`config.mk`:
```
export PLATFORM = asap7
export DESIGN_NAME = coin_lane_sequencer
export DESIGN_NICKNAME = d
export VERILOG_FILES = /design/src/rtl/coin_game_pkg.sv /design/src/rtl/sync_rise.sv /design/src/rtl/coin_lane_sequencer.sv
export SDC_FILE = /design/constraint.sdc
export NUM_CORES = 1
export LEC_CHECK = 0
export ABC_AREA = 1
export BUFFER_PORTS_ARGS = -buffer_cell BUFx2_ASAP7_75t_R
export CORE_MARGIN = 0.75
export CORE_UTILIZATION = 50
export CORNER = TC
export CTS_BUF_LIST = BUFx4_ASAP7_75t_R
export DETAILED_ROUTE_END_ITERATION = 10
export PLACE_DENSITY = 0.67
export REMOVE_ABC_BUFFERS = 1
export SYNTH_ARGS = -nofsm -noshare
export SYNTH_HDL_FRONTEND = slang
export SYNTH_SLANG_ARGS = --single-unit
export TNS_END_PERCENT = 100
```
`constraint.sdc`:
```
# times in ps, capacitances in fF
create_clock -name i_clk -period 560 [get_ports i_clk]
set_input_delay 56 -clock i_clk [delete_from_list [all_inputs] [get_ports i_clk]]
set_output_delay 56 -clock i_clk [all_outputs]
set_load 2 [all_outputs]
```
`src/rtl/coin_game_pkg.sv`:
```
// Shared types and constants for the coin lane game-flow controller.
package coin_game_pkg;

  typedef enum logic [2:0] {
    IDLE   = 3'd0,
    GAP    = 3'd1,
    TRAVEL = 3'd2,
    WINDOW = 3'd3,
    HIT    = 3'd4,
    MISS   = 3'd5,
    OVER   = 3'd6
  } state_t;

  localparam int unsigned LFSR_W        = 8;
  localparam logic [7:0]  LFSR_TAPS     = 8'hB8;  // x^8+x^6+x^5+x^4+1
  localparam logic [7:0]  LFSR_ZERO_SUB = 8'h01;
  localparam int unsigned MISS_W        = 4;

  function automatic logic [7:0] lfsr_next(input logic [7:0] v);
    return {v[6:0], ^(v & LFSR_TAPS)};
  endfunction

endpackage

```
`src/rtl/sync_rise.sv`:
```
// Two-flop synchroniser; EDGE=1 yields a one-cycle rise pulse, EDGE=0 the synchronised level.
module sync_rise #(
  parameter int unsigned WIDTH = 1,
  parameter bit          EDGE  = 1'b1
) (
  input  logic             i_clk,
  input  logic             i_rst_n,
  input  logic [WIDTH-1:0] i_d,
  output logic [WIDTH-1:0] o_q_c
);

  logic [WIDTH-1:0] r_s1;
  logic [WIDTH-1:0] r_s2;

  always_ff @(posedge i_clk or negedge i_rst_n) begin
    if (!i_rst_n) begin
      r_s1 <= '0;
      r_s2 <= '0;
    end else begin
      r_s1 <= i_d;
      r_s2 <= r_s1;
    end
  end

  generate
    if (EDGE) begin : g_rise
      logic [WIDTH-1:0] r_prev;
      always_ff @(posedge i_clk or negedge i_rst_n) begin
        if (!i_rst_n) r_prev <= '0;
        else          r_prev <= r_s2;
      end
      assign o_q_c = r_s2 & ~r_prev;
    end else begin : g_level
      assign o_q_c = r_s2;
    end
  endgenerate

endmodule

```
`src/rtl/coin_lane_sequencer.sv`:
```
// Game-flow controller: spawns coins on a pseudo-random lane, judges strikes
// inside a frame-counted window, and keeps score / misses / game-over.
module coin_lane_sequencer
  import coin_game_pkg::*;
#(
  parameter int unsigned N_LANES           = 3,
  parameter int unsigned GAP_FRAMES        = 30,
  parameter int unsigned WINDOW_FRAMES     = 20,
  parameter int unsigned TRAVEL_MAX_FRAMES = 120,
  parameter int unsigned MAX_MISSES        = 3,
  parameter int unsigned SCORE_W           = 16,
  parameter logic [7:0]  LFSR_SEED         = 8'hA5
) (
  input  logic               i_clk,
  input  logic               i_rst_n,
  input  logic               i_v_sync,
  input  logic               i_start,
  input  logic [N_LANES-1:0] i_in_position,
  input  logic [N_LANES-1:0] i_strike,
  output logic [N_LANES-1:0] o_active,
  output logic [SCORE_W-1:0] o_score,
  output logic [MISS_W-1:0]  o_misses,
  output logic               o_game_over,
  output logic [2:0]         o_state
);

  localparam int unsigned LANE_W  = (N_LANES > 2) ? 2 : 1;
  localparam int unsigned CNT_MAX =
    (GAP_FRAMES > WINDOW_FRAMES)
      ? ((GAP_FRAMES > TRAVEL_MAX_FRAMES) ? GAP_FRAMES : TRAVEL_MAX_FRAMES)
      : ((WINDOW_FRAMES > TRAVEL_MAX_FRAMES) ? WINDOW_FRAMES : TRAVEL_MAX_FRAMES);
  localparam int unsigned CNT_W   = $clog2(CNT_MAX + 1);
  localparam logic [7:0]  SEED_EFF = (LFSR_SEED == 8'h00) ? LFSR_ZERO_SUB : LFSR_SEED;

  logic               w_tick;
  logic               w_start_rise;
  logic [N_LANES-1:0] w_inpos;
  logic [N_LANES-1:0] w_strike_rise;

  sync_rise #(.WIDTH(1), .EDGE(1'b1)) u_vsync (
    .i_clk(i_clk), .i_rst_n(i_rst_n), .i_d(i_v_sync), .o_q_c(w_tick));
  sync_rise #(.WIDTH(1), .EDGE(1'b1)) u_start (
    .i_clk(i_clk), .i_rst_n(i_rst_n), .i_d(i_start), .o_q_c(w_start_rise));
  sync_rise #(.WIDTH(N_LANES), .EDGE(1'b0)) u_inpos (
    .i_clk(i_clk), .i_rst_n(i_rst_n), .i_d(i_in_position), .o_q_c(w_inpos));
  sync_rise #(.WIDTH(N_LANES), .EDGE(1'b1)) u_strike (
    .i_clk(i_clk), .i_rst_n(i_rst_n), .i_d(i_strike), .o_q_c(w_strike_rise));

  state_t             r_state, w_state_nxt;
  logic [LFSR_W-1:0]  r_lfsr;
  logic [CNT_W-1:0]   r_cnt, w_cnt_nxt;
  logic [LANE_W-1:0]  r_lane, w_lane_nxt;
  logic [N_LANES-1:0] r_active, w_active_nxt;
  logic [SCORE_W-1:0] r_score, w_score_nxt;
  logic [MISS_W-1:0]  r_misses, w_misses_nxt;
  logic               r_game_over, w_game_over_nxt;

  logic [LANE_W-1:0]  w_lane_pick;
  logic [N_LANES-1:0] w_lane_mask;
  logic               w_good_strike;
  logic               w_bad_strike;
  logic [MISS_W-1:0]  w_miss_inc;

  // Free-running LFSR; the lane is sampled from it at spawn time.
  always_ff @(posedge i_clk or negedge i_rst_n) begin
    if (!i_rst_n) r_lfsr <= SEED_EFF;
    else          r_lfsr <= lfsr_next(r_lfsr);
  end

  assign w_lane_pick   = LANE_W'(r_lfsr % 8'(N_LANES));
  assign w_lane_mask   = N_LANES'(1) << r_lane;
  assign w_good_strike = |(w_strike_rise & w_lane_mask);
  assign w_bad_strike  = |(w_strike_rise & ~w_lane_mask);
  assign w_miss_inc    = r_misses + MISS_W'(1);

  always_ff @(posedge i_clk or negedge i_rst_n) begin
    if (!i_rst_n) begin
      r_state     <= IDLE;
      r_cnt       <= '0;
      r_lane      <= '0;
      r_active    <= '0;
      r_score     <= '0;
      r_misses    <= '0;
      r_game_over <= 1'b0;
    end else begin
      r_state     <= w_state_nxt;
      r_cnt       <= w_cnt_nxt;
      r_lane      <= w_lane_nxt;
      r_active    <= w_active_nxt;
      r_score     <= w_score_nxt;
      r_misses    <= w_misses_nxt;
      r_game_over <= w_game_over_nxt;
    end
  end

  // One shared frame counter serves the gap, travel watchdog and hit window.
  always_comb begin
    w_state_nxt     = r_state;
    w_cnt_nxt       = r_cnt;
    w_lane_nxt      = r_lane;
    w_active_nxt    = r_active;
    w_score_nxt     = r_score;
    w_misses_nxt    = r_misses;
    w_game_over_nxt = r_game_over;
    case (r_state)
      IDLE: begin
        w_active_nxt = '0;
        if (w_start_rise) begin
          w_state_nxt = GAP;
          w_cnt_nxt   = CNT_W'(GAP_FRAMES);
        end
      end
      GAP: begin
        if (w_tick) begin
          if (r_cnt == CNT_W'(1)) begin
            w_lane_nxt   = w_lane_pick;
            w_active_nxt = N_LANES'(1) << w_lane_pick;
            w_cnt_nxt    = CNT_W'(TRAVEL_MAX_FRAMES);
            w_state_nxt  = TRAVEL;
          end else begin
            w_cnt_nxt = r_cnt - CNT_W'(1);
          end
        end
      end
      TRAVEL: begin
        if (w_inpos[r_lane]) begin
          w_state_nxt = WINDOW;
          w_cnt_nxt   = CNT_W'(WINDOW_FRAMES);
        end else if (w_tick) begin
          if (r_cnt == CNT_W'(1)) w_state_nxt = MISS;
          else                    w_cnt_nxt   = r_cnt - CNT_W'(1);
        end
      end
      WINDOW: begin
        if (w_bad_strike) begin
          w_state_nxt = MISS;
        end else if (w_good_strike) begin
          w_state_nxt = HIT;
        end else if (w_tick) begin
          if (r_cnt == CNT_W'(1)) w_state_nxt = MISS;
          else                    w_cnt_nxt   = r_cnt - CNT_W'(1);
        end
      end
      HIT: begin
        if (r_score != {SCORE_W{1'b1}}) w_score_nxt = r_score + SCORE_W'(1);
        w_active_nxt = '0;
        w_cnt_nxt    = CNT_W'(GAP_FRAMES);
        w_state_nxt  = GAP;
      end
      MISS: begin
        w_misses_nxt = w_miss_inc;
        w_active_nxt = '0;
        if (w_miss_inc == MISS_W'(MAX_MISSES)) begin
          w_state_nxt     = OVER;
          w_game_over_nxt = 1'b1;
        end else begin
          w_state_nxt = GAP;
          w_cnt_nxt   = CNT_W'(GAP_FRAMES);
        end
      end
      OVER: begin
        w_active_nxt    = '0;
        w_game_over_nxt = 1'b1;
        if (w_start_rise) begin
          w_score_nxt     = '0;
          w_misses_nxt    = '0;
          w_game_over_nxt = 1'b0;
          w_cnt_nxt       = CNT_W'(GAP_FRAMES);
          w_state_nxt     = GAP;
        end
      end
      default: begin
        w_state_nxt  = IDLE;
        w_active_nxt = '0;
      end
    endcase
  end

  assign o_active    = r_active;
  assign o_score     = r_score;
  assign o_misses    = r_misses;
  assign o_game_over = r_game_over;
  assign o_state     = r_state;

endmodule

```
Word-level counts from Yosys, hierarchy flattened
Cells that the tools add are included.
{ "classes": {"add_sub_neg": 3, "div_mod_pow": 1, "order_cmp": 1, "eq_ne": 18, "shift": 2, "mux": 33, "bitwise": 10, "reduce_logical": 16} }
{ "ops": {"columns": ["cell", "count"], "rows": [
  ["two-way mux 7 bit", 9],
  ["one-hot mux 7 bit (6 select lines)", 1],
  ["two-way mux 3 bit", 11],
  ["two-way mux 16 bit", 2],
  ["one-hot mux 16 bit (2 select lines)", 1],
  ["one-hot mux 3 bit (6 select lines)", 1],
  ["adder 16 x 1 -> 16 bit, second input constant", 1],
  ["inequality test 16 bit, second input constant", 1],
  ["inequality test 2 bit, second input constant", 6],
  ["AND reduction 3 bit", 4],
  ["AND 3 bit", 3],
  ["== test 3 bit, second input constant", 3],
  ["modulo 8 x 2 -> 8 bit, second input constant", 1],
  ["one-hot mux 4 bit (2 select lines)", 1],
  ["parity 8 bit", 1],
  ["== test 7 x 1 -> 1 bit, second input constant", 1],
  ["subtractor 7 x 1 -> 7 bit, second input constant", 1],
  ["== test 3 x 2 -> 1 bit, second input constant", 2],
  ["inequality test 2 x 1 -> 1 bit, second input constant", 3],
  ["inverter 3 bit", 2],
  ["one-hot mux 3 bit (2 select lines)", 1],
  ["AND reduction 6 bit", 1],
  ["nonzero test 6 bit", 1],
  ["OR reduction 3 bit", 2],
  ["other kinds (15)", 24]
]} }
{ "totals": {"register_bits": 65, "output_inout_bits": 27, "wordCells": 103} }

Logic depth before layout (Yosys ltp)
Gate-level depths: netlist of run 1.
{ "depth": {"ltp_word": 7, "ltp_mapped": 14, "mapped_depth_nobuf": 13} }

Cells and area by module
From an unflattened synthesis of run 1, not the netlist that was laid out.
{ "unflattened": {"hier_cells": 430, "area_unflattened_um2": 58.058} }
{ "modules_own_cells": {"columns": ["module", "n_inst", "cells_each", "area_each_um2"], "rows": [
  ["coin_lane_sequencer", 1, 379, 47.910],
  ["sync_rise (u_strike)", 1, 22, 4.418],
  ["sync_rise (u_start ...)", 2, 8, 1.487],
  ["sync_rise (u_inpos)", 1, 13, 2.756]
]} }

Worst setup path before layout of run 1
No wires, ideal clock.
{ "synth_path": {"kind": "reg-to-reg", "from": "reg r_score[1] (netlist: o_score[1])", "to": "reg r_score[0] (netlist: o_score[0])", "setup_ps": 18.9, "t_arrival_ps": 337.7, "required_time_ps": 541.1, "path_slack_ps": 203.4, "path_stages_with_launch": 12, "path_buffers": 1, "cell_sequence": "DFFASRHQNx1 -> NOR2x2 -> AND3x4 -> AND3x4 -> AND2x4 -> NAND3x1 -> OR3x1 -> OAI21x1 -> INVx4 -> BUFx12f -> NAND2x2 -> OA21x2"} }
{ "synth_between": {"elab_chain_len": 3} }
{ "synth_lines": {"columns": ["element", "line_no", "source"], "rows": [
  ["start: declaration", "coin_lane_sequencer.sv:54", "logic [SCORE_W-1:0] r_score, w_score_nxt;"],
  ["start signal: assignment", "coin_lane_sequencer.sv:90", "r_score <= w_score_nxt;"],
  ["inequality test 16 bit", "coin_lane_sequencer.sv:145", "if (r_score != {SCORE_W{1'b1}}) w_score_nxt = r_score + SCORE_W'(1);"],
  ["inequality test 2 bit (no source line)", null, null],
  ["AND reduction 3 bit (no source line)", null, null]
]} }
No other way between the ends.
A chain may end at the register's enable or synchronous reset.

Worst setup path in the final report of run 1
{ "layout_path": {"from": "reg r_state[1] (netlist: o_state[1])", "to": "reg r_misses[3] (netlist: o_misses[3])"} }
{ "layout_between": {"elab_chain_len": 3, "elab_cells_between_ends": 6, "classes_between": "3 x eq/ne; 1 x mux; 2 x reduce/logical"} }
{ "layout_lines": {"columns": ["element", "line_no", "source"], "rows": [
  ["start: declaration", "coin_lane_sequencer.sv:49", "state_t r_state, w_state_nxt;"],
  ["start signal: assignment", "coin_lane_sequencer.sv:86", "r_state <= w_state_nxt;"],
  ["== test 3 bit", "coin_lane_sequencer.sv:105", "case (r_state)"],
  ["inequality test 2 x 1 -> 1 bit (no source line) / nonzero test 2 bit (equally long branches)", null, null],
  ["AND reduction 2 bit (no source line)", null, null],
  ["end signal: assignment", "coin_lane_sequencer.sv:91", "r_misses <= w_misses_nxt;"],
  ["end: declaration", "coin_lane_sequencer.sv:55", "logic [MISS_W-1:0] r_misses, w_misses_nxt;"]
]} }
Parallel ways exist; a longest one is shown, timed or not.

==> results of run 1 <==
## kinds of logic after synthesis
| family | after synthesis |
|---|---|
| buffers and inverters | 90 |
| other | 1 |
| DFF | 65 |
| and+or+nand+nor | 146 |
| xor gates and xnor gates | 8 |
| AOI/OAI and AO/OA | 98 |
## placed cells by master (no fill, tap or decap), types with 14 or more instances in the layout
master,instances
AND3x1,19
DFFASRHQNx1,65
NOR2x1,32
INVx1,66
OAI21x1,27
AO21x1,25
BUFx2,44
AOI21x1,20
TIEHIx1,65
NAND2x1,35
AND2x2,17
OR3x1,14
## metrics by stage
stage	area [um2]	setup slack (ps)
global placement	63.2	150
detailed placement	63.2	139
CTS	65.3	141
floorplan	58.2	169
finish	65.3	143
global route	65.3	122
## worst paths after layout
| kind | to | slack [ps] | cells after the start |
|---|---|---|---|
| min reg2reg | u_inpos.o_q_c[1] | 44 | 1 |
| max | o_misses[3] | 143 | 10 |
| min | u_vsync.r_s1 | 8 | 2 |
| max in group asynchronous | o_score[13] | 417 | 2 |
| max reg2reg | o_misses[3] | 143 | 10 |
| min in group asynchronous | u_inpos.r_s1[2] | 24 | 1 |
## cell usage after synthesis, types with 2 or more instances
library cell / instances / area share, %
OR3x1: 14 / 2.1
AND2x2: 17 / 2.6
INVx2: 10 / 1.0
INVx1: 66 / 5.0
AND4x1: 5 / 0.89
AND3x4: 2 / 0.71
OA211x2: 4 / 0.82
AO21x1: 25 / 3.8
XOR2x2: 6 / 1.7
NAND2x1: 35 / 5.4
NOR3x1: 2 / 0.56
AOI211x1: 5 / 1.5
BUFx2: 5 / 0.64
OA21x2: 10 / 1.8
NAND3x2: 2 / 1.0
AOI22x1: 2 / 0.51
OAI21x1: 27 / 5.5
NAND2x2: 3 / 0.76
XNOR2x2: 2 / 0.56
NOR2x1: 32 / 4.9
BUFx12f: 4 / 1.8
OR4x1: 2 / 0.36
INVx4: 2 / 0.31
AND3x1: 19 / 2.9
NAND3x1: 7 / 2.0
DFFASRHQNx1: 65 / 43
AOI21x1: 20 / 4.1
NOR2x2: 4 / 1.0
AO22x1: 2 / 0.46
## flip-flops by register name (all words and copies together) (netlist names), 3 cells and up
signal,flops
o_score,16
r_lfsr,8
u_inpos.r_s1,3
o_misses,4
u_strike.g_rise.r_prev,3
u_strike.r_s2,3
u_inpos.o_q_c,3
o_state,3
r_cnt,7
o_active,3
u_strike.r_s1,3
## metal layers
layer / wire [um] / global-route usage, % / part of all wire (%)
M7: 0 / 0 / 0
M6: 0 / 0 / 0
M5: 23 / 2.52 / 2.6
M4: 66 / 2.54 / 7.4
M3: 462 / 16.3 / 52
M2: 340 / 18.0 / 38
## power by group
part / switching [mW] / internal (mW)
clock: 0.0551 / 0.0373
sequential: 0.0275 / 0.133
combinational: 0.129 / 0.103
## worst register-to-register path, delay by kind of cell, from the launching register on
| kind | cells | stage delay (ps) |
|---|---|---|
| AND/OR/NAND/NOR | 5 | 150 |
| buffers and inverters | 3 | 102 |
| flip-flops | 1 | 78 |
| AO/OA/AOI/OAI | 1 | 41 |
| XOR/XNOR | 1 | 28 |
## cell type report
type	instances	area [um2]
tie	65	2.84
clock inverter	6	0.525
timing repair buffer	45	3.30
clock buffer	10	1.02
inverter	79	3.79
multi-input combinational	252	26.9
tap	78	2.27
sequential	65	24.6
fill	621	46.7
## what timing repair did
action	CTS	global route
hold endpoints to repair	8	0
hold buffers	8	0
setup endpoints to repair	0	0
==> flow_summary.toml, run 1 <==
[clock_network]
cts_root_buf = "BUFx4"
cts.reportedPaths.clkPinSlew_ps = 24
cts_tree = "built"
post-cts-setup-buffer-count = 0
h-tree-depth = 3
cts_sinks = 65
clk_path_buf_depth = 2
cts_buffers = 9
cts_resized = 0
worstSkewPairLatency_ps = 63

[critical_path]
path_cells = "INVx1 > AND3x1 > INVx1 > NOR2x1 > INVx1 > AO21x1 > NOR2x1 > AND2x2 > XOR2x2 > NOR2x1"
r2r-start = "o_state[1]"
critPathLaunch = "o_state[1]"
criticalPathCategory = "reg -> reg"
cp.required_ps = 605
arrival_ps = 462
cp_slowest_cell = "DFFASRHQNx1"
worst_setup_path_start_kind = "flop"
cpLargestDelayFamily = "simple AND/OR/NAND/NOR gates"
max_stage_delay_ps = 78
critPathBufInv = 3
crit_path_end_kind = "flop"
worstPathMaxFanout = 12

[power_and_ir_drop]
power_mw = 0.485
powerDensity_nw_per_um2 = 7430
ir_drop_v = 0.00323
power.leakage_nw = 47.5

[detailed_routing]
dr.pass1.iters = 3
routed_wl_um = 893
vias = 3691
wl_per_cell_um = 1.49
viasPerCell = 6.15
dr.first_iter.drc_count = 114
antenna_left = 0
drc = 0

[sta]
clock.fmax_mhz = 2400
worstMarginPinSlew_ps = 211
min_period_over_period_pct = 74.5
fin_hold_ws_ps = 7.68
setup_viol = 0
skew_ps = 4.06
max_slew_margin_pct = 34.0
fin_tns_setup_ps = 0
period_needed_ps = 417
finalHoldViolations = 0
rsz0062_at_grt = "no"
slew_viol_final = 0

[logic_synthesis]
synth-adder-area-share_pct = 0
syn_inst = 408
synth_cell_types = 38
netlist_area_um2 = 57.2
synth_comb_area_leader = "simple AND/OR/NAND/NOR gates"
synth_compound_area_share_pct = 19.3
avgSynthCellArea_um2 = 0.140
yosysWarnings = 1
async_flop_share_pct = 100
yosys.area_share.simple_pct = 25.6
synth-seq-area-share_pct = 43.1
synth_flop_cell = "DFFASRHQNx1"
ys_seq_elements = 65
synth-xor-area-share_pct = 2.24

[floorplan]
row_count = 39
dieArea_um2 = 149
ios = 37
initial_core_util_pct = 51.1
die_x_um = 12.2
die_h_um = 12.2
core_area_um2 = 112

[job]
cap_violations = 0

[placed_design]
place_congestion = 0.537
hpwlAfterDp_um = 700
dp.cells = 576
port_buffers = 36

[global_routing]
grt_max_degree = 48
grt_pass1_wl_um = 1560
grt_pass1_vias = 3545
gr-total-overflow = 0
gr-usage-all-layers_pct = 8.01

[layout]
insertedDiodeCount = 0
final_core_util_pct = 58.3
area.growth.synth_to_final_pct = 14.2
layout.nets = 527
instances_no_fill = 600
drive_above_1_share_pct = 24.3

[outcome]
outcome = "finished clean"

[min_path]
min-delay-start = "i_v_sync"
min_path_type = "in -> reg"
Power figures use the tool's default switching activity.
==> run 2: changes to the inputs <==
clock period = 437 ps   (was 560 ps; I/O delays follow)
==> flow_summary.toml, run 2 (synthesis gave the netlist of run 1 again) <==
[outcome]
outcome = "finished clean"

[clock_network]
h-tree-depth = 3
worstSkewPairLatency_ps = 64
clk_path_buf_depth = 2
cts_root_buf = "BUFx4"
cts.reportedPaths.clkPinSlew_ps = 25
cts_buffers = 9
cts_tree = "built"
cts_sinks = 65

[critical_path]
worstPathMaxFanout = 5
arrival_ps = 453
criticalPathCategory = "reg -> reg"
crit_path_end_kind = "flop"
cp.required_ps = 482
worst_setup_path_start_kind = "flop"

[layout]
final_cell_mix = "INVx1 (66), DFFASRHQNx1 (65), TIEHIx1 (65), BUFx2 (52), NAND2x1 (35)"
insertedDiodeCount = 0
largest_reg_flops = 16
layout.nets = 537
final_common_cell = "INVx1"
multi_input_area_um2 = 26.9
fill_cells = 625
drive_above_1_share_pct = 25.8
area.growth.synth_to_final_pct = 15.6
regArea_um2 = 24.6

[sta]
skew_ps = 4.26
clock.fmax_mhz = 2450
worstMarginPinSlew_ps = 171
fin_tns_setup_ps = 0
period_needed_ps = 408
finalHoldViolations = 0
rsz0062_at_grt = "no"
setup_slack_ps = 29.0
min_period_over_period_pct = 93.4
max_slew_margin_pct = 46.7
slew_viol_final = 0
setup_viol = 0

[min_path]
min_path_type = "in -> async"

[detailed_routing]
antenna_left = 0
drc = 0
routed_wl_um = 887
dr.pass1.iters = 4
wl_per_cell_um = 1.45
dr.first_iter.drc_count = 89
viasPerCell = 6.17
vias = 3762

[floorplan]
dieArea_um2 = 149
initial_core_util_pct = 51.1
ios = 37
row_count = 39
die_h_um = 12.2
core_area_um2 = 112
die_x_um = 12.2

[global_routing]
grt_max_degree = 38
gr-total-overflow = 0
gr-usage-all-layers_pct = 7.94
grt_pass1_wl_um = 1570
grt_pass1_vias = 3673

[power_and_ir_drop]
power.leakage_nw = 48.5
ir_drop_v = 0.00487
power_mw = 0.625
powerDensity_nw_per_um2 = 9450

[placed_design]
pre_cts_slack_ps = 32.3
hpwlAfterDp_um = 683
place_congestion = 0.555
port_buffers = 36

[job]
cap_violations = 0
## run 2: where the power goes
part	leakage, nW	total, mW	switching, mW	internal (mW)
clock	1.89	0.120	0.0741	0.0460
combinational	36.1	0.300	0.166	0.134
sequential	10.5	0.205	0.0349	0.170
total	48.5	0.625	0.275	0.350
## run 2: layout make-up
class | count | area share (%)
Tap cell | 78 | 3.44
Inverter | 79 | 5.73
Sequential cell | 65 | 37.3
Multi-Input combinational cell | 252 | 40.7
Tie cell | 65 | 4.30
Clock inverter | 7 | 1.01
Clock buffer | 9 | 1.39
Timing Repair Buffer | 55 | 6.13
## run 2: per-layer routing
metal / track usage (%) / up-vias / wire [um]
M1: - / 1482 / -
M2: 17.6 / 2089 / 343
M3: 16.1 / 157 / 452
M4: 2.14 / 34 / 62
M5: 3.16 / 0 / 28
M6: 0 / 0 / 0
M7: 0 / - / 0
## run 2: worst max-delay path: stages, from the launching register on
cell	delay [ps]
DFFASRHQNx1	102
AOI21x1	37
INVx2	16
AOI21x1	24
AOI21x1	30
NAND2x1	24
OAI21x1	22
OAI21x1	24
NOR2x1	24
OAI21x1	31
OR2x2	29
NAND2x1	10
OAI21x1	13
## run 2: timing repair
action                    CTS  global route
hold buffers               16             0
gates resized for setup     0             0
setup buffers               0             0
hold endpoints to repair    8             0
## run 2: stage by stage
stage	utilization, %	std cells	cell area, um2	hold WS, ps
3_5_place_dp	56.6	578	63.4	47.4
6_report	59.0	610	66.1	3.30
2_1_floorplan	-	461	58.2	17.0
4_1_cts	59.0	610	66.1	7.07
3_3_place_gp	56.6	578	63.4	46.7
5_1_grt	59.0	610	66.1	6.60
## run 2: worst paths after layout
kind | cells after the start | slack, ps | start | to
setup / recovery | 12 | 29 | r_lfsr[6] | o_active[0]
hold / removal | 1 | 3 | i_rst_n | u_inpos.r_s1[2]
setup reg to reg | 12 | 29 | r_lfsr[6] | o_active[0]
hold reg to reg | 1 | 43 | u_inpos.r_s1[0] | u_inpos.o_q_c[0]
max in group asynchronous | 2 | 329 | i_rst_n | r_cnt[2]
min in group i_clk | 3 | 11 | i_strike[1] | u_strike.r_s1[1]
==> run 3: changes to the inputs <==
PLACE_DENSITY = default   (was 0.67)
PLACE_DENSITY_LB_ADDON = 0.05   (was default)
==> flow_summary.toml, run 3 (synthesis gave the netlist of run 1 again) <==
[floorplan]
row_count = 39
initial_core_util_pct = 51.1
core_area_um2 = 112
die_h_um = 12.2
dieArea_um2 = 149
ios = 37
die_x_um = 12.2

[layout]
final_cell_mix = "INVx1 (66), DFFASRHQNx1 (65), TIEHIx1 (65), BUFx2 (52), NAND2x1 (35)"
area.growth.synth_to_final_pct = 16.5
layout.nets = 537
final_common_cell = "INVx1"
instances_no_fill = 610
drive_above_1_share_pct = 25.8
fill_cells = 623
largest_reg_flops = 16
insertedDiodeCount = 0

[sta]
setup_viol = 0
skew_ps = 4.40
slew_viol_final = 0
max_slew_margin_pct = 27.5
clock.fmax_mhz = 2500
finalHoldViolations = 0
fin_tns_setup_ps = 0
min_period_over_period_pct = 91.4
rsz0062_at_grt = "no"
period_needed_ps = 399
worstMarginPinSlew_ps = 232

[critical_path]
worstRegToRegCells = 11
worstPathMaxFanout = 17
max_stage_delay_ps = 78
worst_setup_path_start_kind = "flop"
cpLargestDelayFamily = "simple AND/OR/NAND/NOR gates"
crit_path_end_kind = "flop"
setup.worst_path.end = "o_score[2]"
r2r-start = "o_score[1]"
critPathBufInv = 1
r2r_end = "o_score[2]"
cp_slowest_cell = "DFFASRHQNx1"
arrival_ps = 449
path_cells = "NOR2x2 > AND3x4 > AND3x4 > AND2x4 > NAND3x1 > OR3x1 > OAI21x1 > INVx4 > NAND2x1 > AND2x2 > AND2x2"
critPathLaunch = "o_score[1]"
criticalPathCategory = "reg -> reg"
r2r_slack_ps = 38
cp.required_ps = 487
cp_num_cells = 11

[clock_network]
clk_path_buf_depth = 2
post-cts-setup-buffer-count = 0
cts_tree = "built"
cts_sinks = 65
cts.reportedPaths.clkPinSlew_ps = 25
h-tree-depth = 3
hold_buffers = 16
cts_resized = 0
worstSkewPairLatency_ps = 64
cts_buffers = 9
cts_root_buf = "BUFx4"

[global_routing]
grt_pass1_wl_um = 1570
gr-usage-all-layers_pct = 7.93
gr-total-overflow = 0
grt_pass1_vias = 3553
grt_max_degree = 47

[outcome]
outcome = "finished clean"

[power_and_ir_drop]
powerDensity_nw_per_um2 = 9460
power.leakage_nw = 48.7
ir_drop_v = 0.00486

[detailed_routing]
m3WireLength_um = 457
route.layer.m2.wl_um = 355
antenna_left = 0
routed_wl_um = 898
dr.first_iter.drc_count = 95
vias = 3748
drc = 0
wl_m4_um = 57
wl_per_cell_um = 1.47
dr.pass1.iters = 4
viasPerCell = 6.14
maxUsedRoutingLayer = "M5"

[placed_design]
hpwlAfterDp_um = 688
port_buffers = 36
place_congestion = 0.536
dp.cells = 578

[min_path]
min_path_type = "in -> async"

[job]
cap_violations = 0
==> run 3: cell types whose count changed in the layout (fill, tap and decap cells not counted) <==
| cell | delta |
|---|---|
| CKINVDCx5p33 | +2 |
| INVx4 | -1 |
| INVx5 | -4 |
| INVx6 | +3 |
==> run 3: routing by layer <==
metal	global-route usage, %	vias up
M5	2.60	0
M3	16.1	154
M7	0	-
M1	-	1482
M6	0	0
M4	2.35	39
M2	17.8	2073
==> run 3: layout make-up <==
type / instances / area [um2] / share of cell area, %
Sequential cell: 65 / 24.6 / 37.0
Multi-Input combinational cell: 252 / 26.9 / 40.4
Timing Repair Buffer: 55 / 4.05 / 6.08
Inverter: 79 / 3.79 / 5.69
Tie cell: 65 / 2.84 / 4.27
Clock buffer: 9 / 0.919 / 1.38
Tap cell: 78 / 2.27 / 3.41
Clock inverter: 7 / 1.17 / 1.75
==> run 3: where the power goes <==
| group | internal, mW | leakage, nW | switching [mW] |
|---|---|---|---|
| logic | 0.133 | 36.2 | 0.166 |
| registers | 0.170 | 10.5 | 0.0351 |
| clock network | 0.0475 | 2.02 | 0.0785 |
| total | 0.351 | 48.7 | 0.279 |
==> run 3: worst min path at each step <==
stage / startpoint / endpoint / slack (ps) / cells after the start
2_1_floorplan: i_rst_n / r_lfsr[0] / 17 / 0
3_3_place_gp: u_inpos.r_s1[2] / u_inpos.o_q_c[2] / 47 / 1
3_5_place_dp: u_inpos.r_s1[2] / u_inpos.o_q_c[2] / 47 / 1
4_1_cts: i_strike[1] / u_strike.r_s1[1] / 9 / 3
5_1_grt: i_strike[1] / u_strike.r_s1[1] / 6 / 3
6_report: i_rst_n / o_score[3] / 6 / 1
==> run 3: stage by stage <==
stage	total power [mW]	hold WS [ps]	setup slack [ps]	util, %	instance area (um2)
after floorplan	0.458	17.0	45.7	-	58.2
after detailed placement	0.507	47.4	39.8	56.6	63.4
after global placement	0.505	46.7	41.1	56.6	63.4
final	0.631	6.45	37.6	59.5	66.6
after global routing	0.659	5.78	17.9	59.5	66.6
after CTS	0.635	8.77	36.0	59.5	66.6
